**config.mk**
```make
export PLATFORM = ihp-sg13g2
export DESIGN_NAME = bshift_pipe
export DESIGN_NICKNAME = d
export VERILOG_FILES = /design/src/rtl/bshift_pipe.sv
export SDC_FILE = /design/constraint.sdc
export NUM_CORES = 1
export LEC_CHECK = 0
export BUFFER_PORTS_ARGS = -buffer_cell sg13g2_buf_2
export CAP_MARGIN = 20
export CORE_UTILIZATION = 62
export DETAILED_ROUTE_END_ITERATION = 16
export PLACE_DENSITY = 0.95
export RECOVER_POWER = 25
export SLEW_MARGIN = 40
export SYNTH_ARGS = -nofsm -noshare
export SYNTH_HDL_FRONTEND = slang
export SYNTH_SLANG_ARGS = --single-unit
```
**constraint.sdc**
```tcl
create_clock -name clk -period 1.95 [get_ports clk]
set_input_delay 0 -clock clk [delete_from_list [all_inputs] [get_ports clk]]
set_output_delay 0 -clock clk [all_outputs]
set_load 0.005 [all_outputs]
```
**src/rtl/bshift_pipe.sv**
```systemverilog
// Pipelined barrel shifter: one register stage per shift-amount bit, valid/ready on both sides.
// Define BSHIFT_ROTATE_EN to enable rotate operations selected by the rot input.
module bshift_pipe #(
  parameter int WIDTH = 8,
  parameter int SHW   = $clog2(WIDTH)
) (
  input  logic             clk,
  input  logic             rst,
  input  logic             in_valid,
  output logic             in_ready,
  input  logic [WIDTH-1:0] din,
  input  logic [SHW-1:0]   shamt,
  input  logic             lr,
  input  logic             al,
  input  logic             rot,
  output logic             out_valid,
  input  logic             out_ready,
  output logic [WIDTH-1:0] dout
);

  function automatic logic [WIDTH-1:0] shift_step(input logic [WIDTH-1:0] d, input int amt,
                                                  input logic left, input logic arith);
    logic signed [WIDTH-1:0] sd;
    sd = d;
    if (left)       shift_step = d << amt;
    else if (arith) shift_step = sd >>> amt;
    else            shift_step = d >> amt;
  endfunction

`ifdef BSHIFT_ROTATE_EN
  function automatic logic [WIDTH-1:0] rotate_step(input logic [WIDTH-1:0] d, input int amt,
                                                   input logic left);
    if (left) rotate_step = (d << amt) | (d >> (WIDTH - amt));
    else      rotate_step = (d >> amt) | (d << (WIDTH - amt));
  endfunction
`endif

  logic             stall;
  logic             advance;
  logic [WIDTH-1:0] data_p [SHW];
  logic [SHW-1:0]   sh_p   [SHW];
  logic             vld_p  [SHW];
  logic             lr_p   [SHW];
  logic             al_p   [SHW];
`ifdef BSHIFT_ROTATE_EN
  logic             rot_p  [SHW];
`else
  logic             rot_unused;
  assign rot_unused = rot;
`endif

  // A stalled consumer freezes every stage, so nothing can be overwritten or lost.
  assign stall     = out_valid & ~out_ready;
  assign advance   = ~stall;
  assign in_ready  = ~stall;
  assign out_valid = vld_p[SHW-1];
  assign dout      = data_p[SHW-1];

  for (genvar k = 0; k < SHW; k++) begin : g_stage
    logic [WIDTH-1:0] src_data;
    logic [SHW-1:0]   src_sh;
    logic             src_vld;
    logic             src_lr;
    logic             src_al;
`ifdef BSHIFT_ROTATE_EN
    logic             src_rot;
`endif

    if (k == 0) begin : g_head
      assign src_data = din;
      assign src_sh   = shamt;
      assign src_vld  = in_valid;
      assign src_lr   = lr;
      assign src_al   = al;
`ifdef BSHIFT_ROTATE_EN
      assign src_rot  = rot;
`endif
    end else begin : g_tail
      assign src_data = data_p[k-1];
      assign src_sh   = sh_p[k-1];
      assign src_vld  = vld_p[k-1];
      assign src_lr   = lr_p[k-1];
      assign src_al   = al_p[k-1];
`ifdef BSHIFT_ROTATE_EN
      assign src_rot  = rot_p[k-1];
`endif
    end

    // Stage k boundary: apply the 2^k shift when shamt[k] is set.
    always_ff @(posedge clk) begin
      if (rst) begin
        vld_p[k]  <= 1'b0;
        data_p[k] <= '0;
        sh_p[k]   <= '0;
        lr_p[k]   <= 1'b0;
        al_p[k]   <= 1'b0;
`ifdef BSHIFT_ROTATE_EN
        rot_p[k]  <= 1'b0;
`endif
      end else if (advance) begin
        vld_p[k] <= src_vld;
        sh_p[k]  <= src_sh;
        lr_p[k]  <= src_lr;
        al_p[k]  <= src_al;
`ifdef BSHIFT_ROTATE_EN
        rot_p[k] <= src_rot;
`endif
        if (!src_sh[k])
          data_p[k] <= src_data;
`ifdef BSHIFT_ROTATE_EN
        else if (src_rot)
          data_p[k] <= rotate_step(src_data, 1 << k, src_lr);
`endif
        else
          data_p[k] <= shift_step(src_data, 1 << k, src_lr, src_al);
      end
    end
  end

endmodule

```
---- After elaboration in Yosys (flattened, before gate mapping) ----
Memory sizes are Yosys's and may differ from the RTL's.
Cells that the tools add are included.
word-level totals
  bits in registers ....................... 0
  bits in latches ......................... 0
  memory bits (writable) .................. 42
  memory bits (read-only) ................. 0
  bits of input ports ..................... 18
  output and inout port bits .............. 10
  word-level logic and storage cells ...... 88
  memories kept ........................... 5
cells by class
  add/subtract/negate cells ............... 0
  multipliers ............................. 0
  div/mod/pow operators ................... 0
  order comparisons ....................... 0
  equal/unequal tests ..................... 0
  shifts and indexed selects .............. 0
  multiplexer cells ....................... 62
  bitwise logic cells ..................... 21
  reduce and logical (&&, ||, !) cells .... 0
memories
  memory  words  bits a word  rd ports  clocked after memory_dff  write ports  RTL line  text
  data_p  3      8            3         0                         3            40        logic [WIDTH-1:0] data_p [SHW];
  sh_p    3      3            2         0                         3            41        logic [SHW-1:0] sh_p [SHW];
  al_p    3      1            2         0                         3            44        logic al_p [SHW];
  lr_p    3      1            2         0                         3            43        logic lr_p [SHW];
  vld_p   3      1            3         0                         3            42        logic vld_p [SHW];
operators by type and width
  cell              number
  2-to-1 mux 8 bit  21
  2-to-1 mux 1 bit  38
  OR 1 bit          18
  2-to-1 mux 3 bit  3
  inverter 1 bit    2
  AND 1 bit         1

---- Longest topological paths before layout ----
Gate-level depths: netlist (run 1).
  depth after elaboration ................. 7
  depth in mapped cells ................... 5
  mapped depth without buffers ............ 4

---- Worst setup path after synthesis (run 1) ----
No wires, ideal clock.
  kind .................................... flip-flop to flip-flop
  start point ............................. mem vld_p[2]
  end point ............................... mem data_p[2][3]
  setup time .............................. 138 ps
  arrival ................................. 638 ps
  data required time ...................... 1812 ps
  path slack .............................. 1174 ps
  stages on the path, launching flop included .. 6
  cells stage by stage .................... dfrbpq_1 nor2b_2 buf_8 buf_8 a21oi_1 a221oi_1
RTL lines
  item             RTL line
  start, declared  42
  end, declared    40

==> qor.csv, run 1 <==
stage,metric,value,unit
run_status,status,"finished, final reports clean",
timing,drv_fanout,0,
critical_path,worst_r2r_endpoint,data_p[0][6],
place,post-place-ws,0.6861,ns
timing,hold_ws,0.03062,ns
hold_path,hold_end,data_p[0][0],
place,dpl.hpwl,4686,um
drt,wire_per_inst,20.19,um
hold_path,hp-class,in2reg,
timing,worst_slew_pin_slew,0.2826,ns
drt,wl_metal3,2308,um
clock_tree,clock-root-buffer,buf_4,
drt,postRouteAntennaNets,0,
synth,synthDistinctLibCells,23,
place,gp_congestion,0.5030,
global_routing,antenna_found_initial,0,
die,core_area,5343,um2
timing,fin_crit_sh,73.64,%
timing,slew_viol_final,0,
die,die_h,109.9,um
drt,drt_iter0_drc,154,
drt,wirelength_metal2,3375,um
pwr,ir_worst_vdd,3348,uV
finish,drive_above_1_share,12.25,%
timing,skew,0.006924,ns
die,tap-cell-count,0,
clock_tree,h-tree-depth,3,
pwr,p_leak,93.66,nW
timing,rsz0062_at_grt,false,
critical_path,startpoint_type,flop,
die,die_area,12080,um2
global_routing,overflow,0,
critical_path,path_class,reg2reg,
clock_tree,clockBufferDepth,2,
drt,drt-total-wl,6097,um
pwr,cellPowerDensity,359.5,nW/um2
synth,syn_area,3480,um2
timing,tns,0,ns
drt,first_pass_iters,4,
clock_tree,clk_pin_slew,0.04,ns
finish,antenna_cells,0,
timing,final-setup-viol-count,0,
synth,ys_seq_area_share,47.86,%
clock_tree,cts_tree,done,
timing,setup_ws,0.5140,ns
critical_path,worstPathRequired,2.02,ns
clock_tree,clock-sinks,34,
critical_path,cp-startpoint,vld_p[2],
drt,wl_metal4,414,um
drt,vias,1776,
critical_path,worst_r2r_path_depth,6,
global_routing,grt_pass1_vias,1766,
place,io_buffers,26,
timing,slew-limit-headroom,88.73,%
critical_path,cp.arrival,1.51,ns
die,start_util,65.13,%
critical_path,cp-end-kind,flop,
finish,nets,316,
critical_path,r2r_slack,0.51,ns
clock_tree,numCtsBuffers,9,
die,ioPinCount,28,
synth,post_synth.cell_area_avg,16.11,um2
clock_tree,clk_latency,0.22,ns
hold_path,hold_depth,3,
hold_path,hp-start,din[0],
critical_path,r2r-start,vld_p[2],
timing,clock.fmax,696.4,MHz
global_routing,grt_usage,7.625,%
synth,post_synth_inst_count,216,
timing,hold_viol,0,
finish,layout_common_cells,"34 x dfrbpq_1, 34 x tiehi, 31 x buf_1, 23 x nor3_1, 22 x nand2_1",
drt,viasPerCell,5.881,
finish,syn_to_final_growth,20.02,%
synth,ys_ff_latch,34,
die,die_w,109.9,um
clock_tree,postCtsSetupBuffers,0,
global_routing,grt_max_degree,9,
drt,drc,0,
critical_path,cp_max_fo,8,
timing,finalCriticalPeriod,1.436,ns
synth,yosysWarnings,1,
die,rows,19,
flow_run,cap_violations,0,
global_routing,grt_pass1_wl,10240,um
layer usage:
metal   GRT usage (%)  vias up  part of all wire (%)
Metal5              0        -                     0
Metal4         0.4396        0                   6.8
Metal3          9.763       69                    38
Metal2          22.06      790                    55
Metal1              -      917                     -
per-stage QoR:
stage	utilization (%)	total power, W	std cells	area, um2
3_3_place_gp	73.38	0.001152	280	3921
6_report	78.17	0.001501	302	4177
5_1_grt	78.17	0.001564	302	4177
4_1_cts	78.57	0.001511	302	4199
2_1_floorplan	-	0.001115	249	3720
3_5_place_dp	73.38	0.001158	280	3921
final cells by class:
| cell class | instances | area, um2 |
|---|---|---|
| Sequential cell | 34 | 1666 |
| Multi-Input combinational cell | 152 | 1540 |
| Fill cell | 235 | 1167 |
| Timing Repair Buffer | 55 | 493.5 |
| Tie cell | 34 | 246.8 |
| Clock buffer | 9 | 130.6 |
| Inverter | 12 | 67.13 |
| Clock inverter | 6 | 32.66 |
critical path, stage by stage (launching register included):
cell and delay [ns]:
dfrbpq_1 0.20, nor2b_1 0.28, buf_1 0.23, buf_1 0.17
buf_1 0.18, nor4_1 0.10, nor4_2 0.14
power breakdown:
part	internal (W)	total (W)	switching (W)
Clock	0.000178	0.000344	0.000166
Combinational	0.0000673	0.000140	0.0000722
Sequential	0.000995	0.00102	0.0000229
Total	0.00124	0.00150	0.000261
cell families (layout without fill, tap and decap cells):
family                 count (synthesis)  count (layout)  share of synthesized area, %
AOI/OAI and AO/OA                     29              29                         9.541
buffers and inverters                 29              82                         7.560
DFF                                   34              34                         47.86
other                                  1              34                        0.2086
and+or+nand+nor                      123             123                         34.83
cells in the mapped netlist, drive strengths merged:
library cell / n / area share, %
dfrbpq: 34 / 48
a221oi: 10 / 4.2
nand3b: 5 / 1.8
nor2: 21 / 4.4
nand2: 22 / 4.6
nor4: 20 / 9.4
a21o: 4 / 1.5
nand3: 5 / 1.3
o21ai: 3 / 0.78
inv: 12 / 2.0
nor3: 23 / 6.0
and2: 11 / 2.9
tiehi: 1 / 0.21
a21oi: 12 / 3.1
nor2b: 14 / 3.8
or3: 2 / 0.73
buf: 17 / 5.6
registers in the layout (all words and copies together), names as in the netlist:
register,flops
lr_p,2
al_p,2
data_p,24
vld_p,3
sh_p,3
how the worst max path moves through the flow:
stage                    to  cells after the start
6_report       data_p[0][6]                      6
4_1_cts        data_p[0][6]                      6
5_1_grt        data_p[0][6]                      6
2_1_floorplan  data_p[2][3]                      5
3_3_place_gp   data_p[0][5]                      6
3_5_place_dp   data_p[0][6]                      6
repair_timing:
item,in CTS,in global routing
endpoints found under the hold margin,7,0
hold buffers,7,0
resized for setup,0,0
Note: power is estimated with default switching activity, not from simulation.
==> run 2: changes to the inputs <==
--- a/config.mk
+++ b/config.mk
@@ -7,9 +7,9 @@
 export LEC_CHECK = 0
 export BUFFER_PORTS_ARGS = -buffer_cell sg13g2_buf_2
 export CAP_MARGIN = 20
-export CORE_UTILIZATION = 62
+export CORE_UTILIZATION = 52
 export DETAILED_ROUTE_END_ITERATION = 16
-export PLACE_DENSITY = 0.95
+export PLACE_DENSITY = 0.86
 export RECOVER_POWER = 25
 export SLEW_MARGIN = 40
 export SYNTH_ARGS = -nofsm -noshare
==> constraint.sdc (replaced) <==
create_clock -name clk -period 1.25 [get_ports clk]
set_input_delay 0 -clock clk [delete_from_list [all_inputs] [get_ports clk]]
set_output_delay 0 -clock clk [all_outputs]
set_load 0.005 [all_outputs]
==> qor.csv, run 2 (same netlist as run 1, synthesis figures left out) <==
stage,metric,value,unit
run_status,status,"finished, final reports clean",
clock_tree,cts_tree,done,
clock_tree,cts_resized,0,
global_routing,grt_pass1_vias,1714,
timing,slew-limit-headroom,91.51,%
finish,syn_to_final_growth,20.75,%
finish,largest-register,data_p,
clock_tree,clk_latency,0.22,ns
finish,largest_reg_flops,24,
die,core_area,6439,um2
finish,top_regs,"data_p: 24 flops, sh_p: 3 flops, vld_p: 3 flops",
timing,tns,0,ns
drt,postRouteAntennaNets,0,
pwr,p_leak,154.2,nW
drt,drt_iter0_drc,129,
timing,clock.fmax,967.4,MHz
timing,skew,0.007034,ns
timing,final-setup-viol-count,0,
critical_path,cp-end-kind,flop,
place,placed_cells,283,
clock_tree,h-tree-depth,3,
clock_tree,numCtsBuffers,9,
critical_path,startpoint_type,flop,
drt,vias,1712,
die,ioPinCount,28,
timing,worst_slew_pin_slew,0.2130,ns
critical_path,cp.arrival,1.12,ns
global_routing,grt_usage,6.563,%
drt,wire_per_inst,20.02,um
die,die_h,116.8,um
drt,viasPerCell,5.613,
finish,layout_common_cells,"35 x buf_1, 34 x dfrbpq_1, 34 x tiehi, 23 x nor3_1, 22 x nand2_1",
drt,drt-total-wl,6105,um
finish,drive_above_1_share,12.46,%
timing,hold_viol,0,
clock_tree,clockBufferDepth,2,
drt,drc,0,
finish,n_fill_cell,350,
place,gp_congestion,0.5026,
finish,antenna_cells,0,
finish,mostFrequentLayoutCell,buf_1,
clock_tree,postCtsSetupBuffers,0,
global_routing,grt_max_degree,9,
timing,fin_crit_sh,82.69,%
clock_tree,hold_buffers,7,
die,tap-cell-count,0,
timing,finalCriticalPeriod,1.034,ns
finish,final_cells,305,
hold_path,hp-class,in2reg,
die,die_w,116.8,um
drt,first_pass_iters,4,
timing,rsz0062_at_grt,false,
clock_tree,clock-sinks,34,
timing,drv_fanout,0,
die,rows,21,
timing,slew_viol_final,0,
clock_tree,clk_pin_slew,0.04,ns
finish,nets,319,
place,io_buffers,26,
flow_run,cap_violations,0,
clock_tree,clock-root-buffer,buf_4,
global_routing,overflow,0,
pwr,cellPowerDensity,558.2,nW/um2
critical_path,worstPathRequired,1.33,ns
critical_path,path_class,reg2reg,
critical_path,cp_max_fo,8,
global_routing,antenna_found_initial,0,
pwr,ir_worst_vdd,5676,uV
die,die_area,13640,um2
global_routing,grt_pass1_wl,10140,um
place,dpl.hpwl,4755,um
die,start_util,54.04,%
## run 2: cell type report
type | count | area [um2] | share of cell area (%)
flip-flops and latches | 34 | 1666 | 39.64
repair buffers | 58 | 513.5 | 12.22
multi-input cells | 152 | 1544 | 36.74
clock buffers | 9 | 130.6 | 3.109
clock inverters | 6 | 32.66 | 0.7772
inverters | 12 | 68.95 | 1.641
tie cells | 34 | 246.8 | 5.872
## run 2: final timing paths
path                               start           end  slack, ns  cells past startpoint
worst min-delay path              din[0]  data_p[0][0]       0.01                      3
worst max register to register  vld_p[2]  data_p[0][4]       0.22                      5
worst max-delay path            vld_p[2]  data_p[0][4]       0.22                      5
worst min register to register  vld_p[1]      vld_p[2]       0.29                      2
## run 2: through the flow
stage                     power, W  hold slack (ns)  area (um2)  utilization [%]  setup slack, ns
after global placement    0.001799           0.1767        3945            61.26           0.2998
after floorplan           0.001740           0.1104        3720                -           0.4743
after detailed placement  0.001809           0.1877        3945            61.26           0.2791
after CTS                 0.002366         0.001891        4222            65.57           0.2643
final                     0.002346          0.01298        4202            65.26           0.2164
after global routing      0.002443         0.007517        4202            65.26          0.09898
## run 2: report_power, final
group	switching, W	internal, W	total (W)
sequential	0.0000363	0.00155	0.00159
combinational	0.000110	0.000106	0.000216
clock	0.000264	0.000278	0.000542
## run 2: worst max-delay path: stages, from the launching register on
cell and delay (ns):
dfrbpq_1 0.19, nor2b_2 0.15, buf_1 0.17, buf_1 0.17
nor4_1 0.09, nor4_2 0.13
## run 2: per-layer routing
layer	track usage [%]	routed length, um	up-vias
Metal5	0	0	-
Metal4	0.1047	333	0
Metal2	18.98	3392	734
Metal1	-	-	925
Metal3	8.601	2380	53
==> run 3: changes to the inputs <==
--- a/config.mk
+++ b/config.mk
@@ -7,9 +7,9 @@
 export LEC_CHECK = 0
 export BUFFER_PORTS_ARGS = -buffer_cell sg13g2_buf_2
 export CAP_MARGIN = 20
-export CORE_UTILIZATION = 52
+export CORE_UTILIZATION = 57
 export DETAILED_ROUTE_END_ITERATION = 16
-export PLACE_DENSITY = 0.86
+export PLACE_DENSITY = 0.89
 export RECOVER_POWER = 25
 export SLEW_MARGIN = 40
 export SYNTH_ARGS = -nofsm -noshare
==> constraint.sdc (replaced) <==
create_clock -name clk -period 1 [get_ports clk]
set_input_delay 0 -clock clk [delete_from_list [all_inputs] [get_ports clk]]
set_output_delay 0 -clock clk [all_outputs]
set_load 0.005 [all_outputs]
==> qor.csv, run 3 (same netlist as run 1, synthesis figures left out) <==
stage,metric,value,unit
global_routing,top_usage_layer,Metal2,
place,dpl_cell_area,3992,um2
clock_tree,h-tree-depth,3,
place,dpl.hpwl,4821,um
critical_path,cp-end-kind,flop,
critical_path,cp_num_buf_inv,2,
timing,hold_viol,0,
pwr,p_comb_share,9.4,%
timing,drv_fanout,0,
drt,viasPerCell,5.673,
pwr,swShare,17.20,%
finish,n_fill_cell,281,
global_routing,grt_pass1_vias,1737,
critical_path,worst_r2r_endpoint,data_p[0][6],
finish,finalInstanceArea,4253,um2
clock_tree,clockBufferDepth,2,
clock_tree,clock-root-buffer,buf_4,
die,die_w,113.1,um
place,gp_congestion,0.4904,
drt,postRouteAntennaNets,0,
finish,antenna_cells,0,
drt,first_pass_iters,4,
drt,wire_per_inst,19.64,um
critical_path,startpoint_type,flop,
die,die_area,12800,um2
drt,drt_iter0_drc,172,
finish,finish.utilization,72.35,%
clock_tree,cts_tree,done,
timing,finalCriticalPeriod,0.9352,ns
critical_path,cp_max_fo,8,
timing,worst_slew_pin_slew,0.1940,ns
hold_path,hp-start,din[0],
pwr,p_sw,0.0005033,W
global_routing,grt.metal3_usage,9.802,%
timing,skew,0.004312,ns
pwr,power_frac_seq,67.8,%
timing,rsz0062_at_grt,true,
place,io_buffers,26,
critical_path,r2r_slack,0.06,ns
pwr,p_leak,121.6,nW
critical_path,crit_family,simple AND/OR/NAND/NOR gates,
finish,top_regs,"data_p: 24 flops, sh_p: 3 flops, vld_p: 3 flops",
timing,final-setup-viol-count,0,
run_status,status,"finished, final reports clean",
global_routing,use_metal2,20.33,%
finish,final_cells,309,
pwr,p_int,0.002423,W
hold_path,hold_depth,3,
place,post-place-ws,0.03691,ns
finish,layout_common_cells,"34 x dfrbpq_1, 34 x tiehi, 31 x buf_1, 24 x buf_2, 23 x nor3_1",
die,die_h,113.1,um
hold_path,hold_end,data_p[0][0],
flow_run,cap_violations,0,
timing,setup_ws,0.06478,ns
place,placed_cells,287,
die,core_area,5879,um2
critical_path,path_class,reg2reg,
pwr,p_clk_share,22.7,%
drt,drc,0,
hold_path,hp-class,in2reg,
clock_tree,clock-sinks,34,
finish,drive_above_1_share,15.21,%
global_routing,grt_usage,7.201,%
timing,slew_viol_final,0,
global_routing,overflow,0,
finish,syn_to_final_growth,22.21,%
finish,largest-register,data_p,
timing,fin_crit_sh,93.52,%
pwr,ir_worst_vdd,4814,uV
global_routing,grt_max_degree,9,
die,tap-cell-count,0,
global_routing,gr-usage-metal4,0,%
drt,drt-total-wl,6070,um
clock_tree,numCtsBuffers,9,
critical_path,crit_chain,nor2b_2 > buf_2 > buf_2 > nor3_1 > nor4_2,
clock_tree,clk_pin_slew,0.04,ns
timing,slew-limit-headroom,92.26,%
critical_path,cp.arrival,1.01,ns
critical_path,cpMaxStageDelayCell,dfrbpq_1,
critical_path,worstPathRequired,1.07,ns
global_routing,antenna_found_initial,0,
pwr,cellPowerDensity,688.1,nW/um2
critical_path,r2r-start,vld_p[2],
die,rows,20,
die,start_util,59.20,%
global_routing,grt_pass1_wl,10310,um
drt,vias,1753,
finish,nets,323,
clock_tree,clk_latency,0.22,ns
critical_path,worst_r2r_path_depth,5,
critical_path,max_stage_delay,0.18,ns
die,ioPinCount,28,
critical_path,cpMostUsedCell,buf_2,
finish,largest_reg_flops,24,
timing,clock.fmax,1069,MHz
==> run 3: changes by cell type in the layout (fill, tap and decap cells not counted), sizes merged <==
cell,change
buf,+5
dlygate4sd3,-1
==> run 3: power by group through the flow <==
stage	Sequential [W]	Combinational (W)	Clock (W)
after floorplan	0.00199	0.000187	0
after global placement	0.00200	0.000255	0
after detailed placement	0.00201	0.000262	0
after CTS	0.00198	0.000277	0.000695
after global routing	0.00199	0.000310	0.000753
final	0.00199	0.000276	0.000665
==> run 3: tightest hold or removal path: cells and delay by family <==
kind,cells,cell delay [ns]
AO/OA/AOI/OAI,2,0.14
buffers and inverters,1,0.06
==> run 3: worst max path at each step <==
| stage | from | to | slack (ns) | cells after the start |
|---|---|---|---|---|
| 2_1_floorplan | vld_p[2] | data_p[2][3] | 0.22 | 5 |
| 6_report | vld_p[2] | data_p[0][6] | 0.06 | 5 |
| 5_1_grt | vld_p[2] | data_p[0][5] | -0.02 | 5 |
| 3_5_place_dp | vld_p[2] | data_p[2][4] | 0.04 | 5 |
| 3_3_place_gp | vld_p[2] | data_p[2][6] | 0.11 | 5 |
| 4_1_cts | vld_p[2] | in_ready | 0.02 | 4 |
==> run 3: area by class of cell <==
type / count / area (um2) / share of cell area, %
inverter: 12 / 68.95 / 1.621
multi-input combinational: 152 / 1544 / 36.31
clock inverter: 6 / 32.66 / 0.7679
timing repair buffer: 62 / 564.3 / 13.27
clock buffer: 9 / 130.6 / 3.072
sequential: 34 / 1666 / 39.16
tie: 34 / 246.8 / 5.802
==> run 3: timing repair <==
item,CTS,global route
resized for setup,0,3
hold endpoints to repair,6,0
hold buffers,6,0
setup buffers,0,1
endpoints found under the setup margin,0,7
==> run 3: per-layer routing <==
layer   wire, um  up-vias  share of wire [%]
Metal5        13        -               0.21
Metal4       391        2                6.4
Metal3      2404       64                 40
Metal2      3260      757                 54
Metal1         -      930                  -
==> run 3: per-stage QoR <==
step / power, W / hold WS, ns / TNS, ns
floorplan: 0.002175 / 0.1104 / 0
detailed placement: 0.002267 / 0.1803 / 0
global route: 0.003054 / 0.01547 / -0.09703
CTS: 0.002957 / 0.007455 / 0
global placement: 0.002257 / 0.1731 / 0
finish: 0.002927 / 0.02062 / 0
